**src/rtl/ssm2603_pkg.sv**
```systemverilog
// ssm2603_pkg
// Definitions shared by the SSM2603 ADC capture and DAC serializer blocks:
//   - capture_state_t : capture FSM encoding (IDLE, DELAY, SHIFT, PAD)
//   - SAMPLE_BITS_DEFAULT : default per-channel sample width
//   - BCLK_PER_FRAME / CLK_PER_BCLK : I2S frame geometry at 18.432 MHz
package ssm2603_pkg;

  typedef enum logic [1:0] {
    IDLE  = 2'd0,  // waiting for the first word-select edge
    DELAY = 2'd1,  // swallowing the I2S one-bit delay
    SHIFT = 2'd2,  // capturing sample bits MSB first
    PAD   = 2'd3   // ignoring bits beyond the sample width
  } capture_state_t;

  localparam int SAMPLE_BITS_DEFAULT = 16;
  localparam int BCLK_PER_FRAME      = 64;
  localparam int CLK_PER_BCLK        = 9;

endpackage

```
**src/rtl/ssm2603_adc_capture_sync_edge.sv**
```systemverilog
// sync_edge
// Multi-flop synchronizer for a slow external level, followed by a history
// flop used for edge detection.
// Ports:
//   clock  : system clock
//   reset  : synchronous, active-low
//   d      : asynchronous input pin
//   level  : synchronized level
//   rise   : one-cycle strobe on a synchronized 0->1 transition
//   change : one-cycle strobe on any synchronized transition
module sync_edge
  import ssm2603_pkg::*;
#(
  parameter int SYNC_STAGES = 2
) (
  input  logic clock,
  input  logic reset,
  input  logic d,
  output logic level,
  output logic rise,
  output logic change
);

  logic [SYNC_STAGES-1:0] sync_q;
  logic [SYNC_STAGES-1:0] sync_d;
  logic                   hist_q;
  logic                   hist_d;

  always_comb begin
    sync_d = {sync_q[SYNC_STAGES-2:0], d};
    hist_d = sync_q[SYNC_STAGES-1];
  end

  always_ff @(posedge clock) begin
    if (!reset) begin
      sync_q <= '0;
      hist_q <= 1'b0;
    end else begin
      sync_q <= sync_d;
      hist_q <= hist_d;
    end
  end

  assign level  = sync_q[SYNC_STAGES-1];
  assign rise   = level & ~hist_q;
  assign change = level ^ hist_q;

endmodule

```
**src/rtl/ssm2603_adc_capture.sv**
```systemverilog
// ssm2603_adc_capture
// Deserializes the SSM2603 ADC I2S stream into signed left/right sample
// pairs presented on a valid/ready port. BCLK and LRCLK are oversampled on
// the system clock; no other clock domain exists.
// Optional feature macro: ADC_CAPTURE_PEAK_EN adds peak_l/peak_r, the running
// maximum |sample| (saturating) of pairs loaded onto the port.
// Ports:
//   clock, reset         : system clock, synchronous active-low reset
//   adc_bclk/lrclk/dat   : codec I2S pins (treated as data)
//   sample_l/sample_r    : presented pair
//   sample_valid/ready   : handshake
//   overrun              : sticky, a completed pair was dropped
//   frame_error          : sticky, a slot ended before a full word
//   status_clear         : clears sticky flags and peaks
//   peak_l/peak_r        : (ADC_CAPTURE_PEAK_EN only) peak magnitudes
module ssm2603_adc_capture
  import ssm2603_pkg::*;
#(
  parameter int SAMPLE_BITS = SAMPLE_BITS_DEFAULT,
  parameter int SYNC_STAGES = 2
) (
  input  logic                   clock,
  input  logic                   reset,
  input  logic                   adc_bclk,
  input  logic                   adc_lrclk,
  input  logic                   adc_dat,
  output logic [SAMPLE_BITS-1:0] sample_l,
  output logic [SAMPLE_BITS-1:0] sample_r,
  output logic                   sample_valid,
  input  logic                   sample_ready,
  output logic                   overrun,
  output logic                   frame_error,
  input  logic                   status_clear
`ifdef ADC_CAPTURE_PEAK_EN
  ,
  output logic [SAMPLE_BITS-1:0] peak_l,
  output logic [SAMPLE_BITS-1:0] peak_r
`endif
);

  localparam int CNT_W = $clog2(SAMPLE_BITS + 1);
  localparam logic [CNT_W-1:0] LAST_BIT = CNT_W'(SAMPLE_BITS - 1);

  // ---------------------------------------------------------------- inputs
  logic bclk_level, bclk_rise, bclk_change;
  logic lr_level, lr_rise, lr_edge;

  sync_edge #(.SYNC_STAGES(SYNC_STAGES)) u_bclk_sync (
    .clock  (clock),
    .reset  (reset),
    .d      (adc_bclk),
    .level  (bclk_level),
    .rise   (bclk_rise),
    .change (bclk_change)
  );

  sync_edge #(.SYNC_STAGES(SYNC_STAGES)) u_lrclk_sync (
    .clock  (clock),
    .reset  (reset),
    .d      (adc_lrclk),
    .level  (lr_level),
    .rise   (lr_rise),
    .change (lr_edge)
  );

  logic unused_sync;
  assign unused_sync = &{1'b0, bclk_level, bclk_change, lr_rise};

  // Data gets the same depth as the clocks so it stays aligned with
  // the synchronized bclk edge.
  logic [SYNC_STAGES-1:0] dat_sync_q;
  logic [SYNC_STAGES-1:0] dat_sync_d;
  logic                   dat_bit;

  always_comb begin
    dat_sync_d = {dat_sync_q[SYNC_STAGES-2:0], adc_dat};
  end

  assign dat_bit = dat_sync_q[SYNC_STAGES-1];

  // ------------------------------------------------------------------ state
  capture_state_t state_q, state_d;

  logic                   channel_q, channel_d;
  logic [CNT_W-1:0]       bit_cnt_q, bit_cnt_d;
  logic [SAMPLE_BITS-2:0] shift_q, shift_d;
  logic [SAMPLE_BITS-1:0] hold_l_q, hold_l_d;
  logic [SAMPLE_BITS-1:0] hold_r_q, hold_r_d;
  logic                   left_seen_q, left_seen_d;
  logic                   pair_q, pair_d;
  logic [SAMPLE_BITS-1:0] sample_l_q, sample_l_d;
  logic [SAMPLE_BITS-1:0] sample_r_q, sample_r_d;
  logic                   sample_valid_q, sample_valid_d;
  logic                   overrun_q, overrun_d;
  logic                   frame_error_q, frame_error_d;

  logic                   frame_err_evt;
  logic                   overrun_evt;
  logic                   load_pair;
  logic [SAMPLE_BITS-1:0] word;

  // Final bit goes straight into the stored word; the shift register only
  // needs to hold the SAMPLE_BITS-1 bits before it.
  assign word = {shift_q, dat_bit};

  // -------------------------------------------------------- state register
  always_ff @(posedge clock) begin
    if (!reset) begin
      state_q <= IDLE;
    end else begin
      state_q <= state_d;
    end
  end

  // ------------------------------------------------------------ next state
  always_comb begin
    state_d = state_q;
    if (lr_edge) begin
      state_d = DELAY;
    end else begin
      case (state_q)
        IDLE:    state_d = IDLE;
        DELAY:   if (bclk_rise) state_d = SHIFT;
        SHIFT:   if (bclk_rise && (bit_cnt_q == LAST_BIT)) state_d = PAD;
        PAD:     state_d = PAD;
        default: state_d = IDLE;
      endcase
    end
  end

  // ------------------------------------------------------- outputs / data
  always_comb begin
    channel_d     = channel_q;
    bit_cnt_d     = bit_cnt_q;
    shift_d       = shift_q;
    hold_l_d      = hold_l_q;
    hold_r_d      = hold_r_q;
    left_seen_d   = left_seen_q;
    pair_d        = 1'b0;
    frame_err_evt = 1'b0;

    if (lr_edge) begin
      channel_d = lr_level;
      bit_cnt_d = '0;
      // SHIFT always means fewer than SAMPLE_BITS bits are in hand.
      if (state_q == SHIFT) frame_err_evt = 1'b1;
    end else if ((state_q == SHIFT) && bclk_rise) begin
      shift_d   = word[SAMPLE_BITS-2:0];
      bit_cnt_d = bit_cnt_q + CNT_W'(1);
      if (bit_cnt_q == LAST_BIT) begin
        if (!channel_q) begin
          hold_l_d    = word;
          left_seen_d = 1'b1;
        end else if (left_seen_q) begin
          hold_r_d    = word;
          left_seen_d = 1'b0;
          pair_d      = 1'b1;
        end
      end
    end

    // Output port: a completed pair loads when the slot is free or being
    // vacated this cycle; otherwise it is dropped and flagged.
    load_pair      = pair_q && (!sample_valid_q || sample_ready);
    overrun_evt    = pair_q && sample_valid_q && !sample_ready;
    sample_l_d     = sample_l_q;
    sample_r_d     = sample_r_q;
    sample_valid_d = sample_valid_q;
    if (load_pair) begin
      sample_l_d     = hold_l_q;
      sample_r_d     = hold_r_q;
      sample_valid_d = 1'b1;
    end else if (sample_ready) begin
      sample_valid_d = 1'b0;
    end

    // A new event outranks a coincident clear.
    overrun_d     = (overrun_q & ~status_clear) | overrun_evt;
    frame_error_d = (frame_error_q & ~status_clear) | frame_err_evt;
  end

  always_ff @(posedge clock) begin
    if (!reset) begin
      dat_sync_q     <= '0;
      channel_q      <= 1'b0;
      bit_cnt_q      <= '0;
      shift_q        <= '0;
      hold_l_q       <= '0;
      hold_r_q       <= '0;
      left_seen_q    <= 1'b0;
      pair_q         <= 1'b0;
      sample_l_q     <= '0;
      sample_r_q     <= '0;
      sample_valid_q <= 1'b0;
      overrun_q      <= 1'b0;
      frame_error_q  <= 1'b0;
    end else begin
      dat_sync_q     <= dat_sync_d;
      channel_q      <= channel_d;
      bit_cnt_q      <= bit_cnt_d;
      shift_q        <= shift_d;
      hold_l_q       <= hold_l_d;
      hold_r_q       <= hold_r_d;
      left_seen_q    <= left_seen_d;
      pair_q         <= pair_d;
      sample_l_q     <= sample_l_d;
      sample_r_q     <= sample_r_d;
      sample_valid_q <= sample_valid_d;
      overrun_q      <= overrun_d;
      frame_error_q  <= frame_error_d;
    end
  end

  assign sample_l     = sample_l_q;
  assign sample_r     = sample_r_q;
  assign sample_valid = sample_valid_q;
  assign overrun      = overrun_q;
  assign frame_error  = frame_error_q;

`ifdef ADC_CAPTURE_PEAK_EN
  // ------------------------------------------------------------ peak meter
  localparam logic [SAMPLE_BITS-1:0] MAX_POS = {1'b0, {(SAMPLE_BITS-1){1'b1}}};
  localparam logic [SAMPLE_BITS-1:0] MIN_NEG = {1'b1, {(SAMPLE_BITS-1){1'b0}}};

  // Magnitude of a two's-complement sample; the most negative value has no
  // positive counterpart and saturates to MAX_POS.
  function automatic logic [SAMPLE_BITS-1:0] abs_sat(input logic [SAMPLE_BITS-1:0] x);
    if (!x[SAMPLE_BITS-1]) return x;
    else if (x == MIN_NEG) return MAX_POS;
    else return -x;
  endfunction

  logic [SAMPLE_BITS-1:0] peak_l_q, peak_l_d;
  logic [SAMPLE_BITS-1:0] peak_r_q, peak_r_d;
  logic [SAMPLE_BITS-1:0] abs_l, abs_r;

  always_comb begin
    abs_l    = abs_sat(hold_l_q);
    abs_r    = abs_sat(hold_r_q);
    peak_l_d = peak_l_q;
    peak_r_d = peak_r_q;
    if (status_clear) begin
      peak_l_d = load_pair ? abs_l : '0;
      peak_r_d = load_pair ? abs_r : '0;
    end else if (load_pair) begin
      if (abs_l > peak_l_q) peak_l_d = abs_l;
      if (abs_r > peak_r_q) peak_r_d = abs_r;
    end
  end

  always_ff @(posedge clock) begin
    if (!reset) begin
      peak_l_q <= '0;
      peak_r_q <= '0;
    end else begin
      peak_l_q <= peak_l_d;
      peak_r_q <= peak_r_d;
    end
  end

  assign peak_l = peak_l_q;
  assign peak_r = peak_r_q;
`endif

endmodule

```
**config.mk**
```make
export PLATFORM = ihp-sg13g2
export DESIGN_NAME = ssm2603_adc_capture
export DESIGN_NICKNAME = d
export VERILOG_FILES = /design/src/rtl/ssm2603_pkg.sv /design/src/rtl/ssm2603_adc_capture_sync_edge.sv /design/src/rtl/ssm2603_adc_capture.sv
export SDC_FILE = /design/constraint.sdc
export NUM_CORES = 1
export LEC_CHECK = 0
export ABC_CLOCK_PERIOD_IN_PS = 4500
export BUFFER_PORTS_ARGS = -buffer_cell sg13g2_buf_2
export CAP_MARGIN = 0
export CORE_MARGIN = 22
export CORE_UTILIZATION = 45
export CTS_BUF_LIST = sg13g2_buf_8
export DETAILED_ROUTE_END_ITERATION = 12
export PLACE_DENSITY = 0.73
export SETUP_SLACK_MARGIN = 0.3
export SYNTH_ARGS = -nofsm -noshare
export SYNTH_HDL_FRONTEND = slang
export SYNTH_SLANG_ARGS = --single-unit
```
**constraint.sdc**
```tcl
create_clock -name clock -period 4.5 [get_ports clock]
set_clock_uncertainty 0.2 [all_clocks]
set_input_delay 0.675 -clock clock [delete_from_list [all_inputs] [get_ports clock]]
set_output_delay 0.675 -clock clock [all_outputs]
set_load 0.01 [all_outputs]
```
==> out/metrics.cfg <==
[status]
status = complete, but fails checks
failed_checks = fanout limit

[route]
dr_total_vias = 2603
drc_errors = 0
wl_per_cell_um = 20.8
via_per_inst = 4.87
firstDrtPassIters = 4
drt-total-wl_um = 11100
ant_nets = 0
drt_iter0_drc = 97

[cts]
cts_tree = built
insertion_delay_ns = 0.23
clk_pin_slew_ns = 0.03
cts_hold_buf = 0
root_buffer = buf_8
cts_max_level = 4
postCtsResizedCells = 0
clock_path_buffers = 2
cts_setup_buffers = 0
cts_buffers = 17
clock-sinks = 100

[logic_synthesis]
synth_common_cells = 104 x and2_1, 100 x dfrbpq_1, 79 x mux2_1
synth_area_leaders = dfrbpq_1 61%, mux2_1 18%, and2_1 12%
ys_seq_area_share_pct = 61.5
yosysWarnings = 1
ys_types = 28
ys_ff_latch = 100
synth-main-ff-cell = dfrbpq_1
postSynthCellCount = 358
syn_avg_cell_area_um2 = 22.3
synth.most_common_cell = and2_1
yosys.area.top_type = dfrbpq_1
synth_area_um2 = 7970
yosys.area.top_type_share_pct = 61.5

[finish]
n_fill_cell = 967
nNetsFinal = 531
antenna_cells = 0
drive_gt1_share_pct = 11.4
area_growth_pct = 19.8

[timing]
whs_ns = 0.0593
setup_violations = 0
slew_headroom_pct = 88.9
rsz0062_at_grt = no
fanout_violations = 1
worst_pin_slew_ns = 0.278
finalCriticalPeriod_ns = 2.16
fin_tns_setup_ns = 0
finalCritPeriodShare_pct = 48.0
fmax_mhz = 463
fin_ws_ns = 2.34
finalHoldViolations = 0
final_max_slew_viol_count = 0

[power]
p_per_area_nw_per_um2 = 181
peakVddDrop_mv = 1.08
leakage_uw = 0.547

[floorplanning]
rows = 35
tap_cells = 0
dieArea_um2 = 31400
start_util_pct = 45.3
die_x_um = 177
core_area_um2 = 17600
die_h_um = 177
ioPinCount = 42

[place]
port_buffers = 41
dp_slack_ns = 2.10
gp_congestion = 0.497
post-dp-hpwl_um = 8640

[worst_setup_path]
required_ns = 4.41
startpoint_type = primary input
crit_path_max_fanout = 8
path_class = in -> reg
crit_path_end_kind = register
arrival_ns = 2.07

[grt]
grt.overflow.total = 0
antenna_found_initial = 0
grtUsageTotal_pct = 5.09
grt_first_pass_wirelength_um = 18000
grt_max_degree = 17
grt_pass1_vias = 2840

[flow_run]
maxCapViolCount = 0

[min_path]
hp-class = reg -> reg

final timing paths:
check / endpoint / startpoint / depth (start not counted) / slack [ns]
max: sample_l[7] / sample_ready / 9 / 2.34
min: dat_sync_q[1] / dat_sync_q[0] / 1 / 0.06
max reg2reg: sample_l[7] / sample_valid / 8 / 2.60
min reg2reg: dat_sync_q[1] / dat_sync_q[0] / 1 / 0.06
cells in the final DEF, fill, tap and decap left out, drive strengths merged:
cell type and instances:
a21oi 5, a22oi 1, and2 104, buf 85, dfrbpq 100, inv 17, mux2 79, nand2 4
nand2b 4, nand3 2, nand3b 1, nand4 1, nor2 10, nor2b 3, nor3 3, nor4 3
o21ai 4, or2 1, or3 1, tiehi 100, xnor2 5, xor2 1
power by group:
group | internal, uW | switching (uW)
Sequential | 1210 | 1.58
Combinational | 5.88 | 20.5
Clock | 283 | 213
metal layers:
metal	global-route usage, %	wire [um]	vias up
Metal1	-	-	1507
Metal2	12.7	6230	1077
Metal3	8.18	4770	19
Metal4	0	116	0
Metal5	0	0	-
registers in the layout, summed over array words and instances, names as in the netlist, 5 cells and up:
register / cells
hold_r_q: 16
bit_cnt_q: 5
shift_q: 15
sample_l: 16
hold_l_q: 16
sample_r: 16
worst max-delay path, stage by stage:
cell,delay [ns]
buf_2,0.06
nor2b_1,0.10
nand2b_1,0.21
buf_1,0.17
buf_1,0.17
buf_1,0.17
buf_1,0.22
mux2_1,0.21
and2_1,0.08
per-stage QoR:
step / cell area [um^2] / util [%] / total power, uW / instances
after detailed placement: 9090 / 51.7 / 1250 / 505
after CTS: 9550 / 54.3 / 1750 / 534
after global routing: 9550 / 54.3 / 1780 / 534
after global placement: 9090 / 51.7 / 1240 / 505
final: 9550 / 54.3 / 1730 / 534
after floorplan: 8690 / - / 1240 / 457
cell families after synthesis:
group / Yosys count / synth area share (%)
AND/OR/NAND/NOR: 137 / 15.7
AO/OA/AOI/OAI: 10 / 1.16
other: 1 / 0.0911
flip-flops: 100 / 61.5
buffers and inverters: 25 / 2.48
multiplexers: 79 / 18.0
XOR/XNOR: 6 / 1.09
layout make-up:
cell class / count / area, um^2 / area share (%)
sequential: 100 / 4900 / 51.3
multi-input combinational: 232 / 2870 / 30.0
tie: 100 / 726 / 7.60
clock inverter: 12 / 65.3 / 0.684
timing repair buffer: 68 / 568 / 5.94
inverter: 5 / 27.2 / 0.285
clock buffer: 17 / 401 / 4.20
Power figures use the tool's default switching activity.
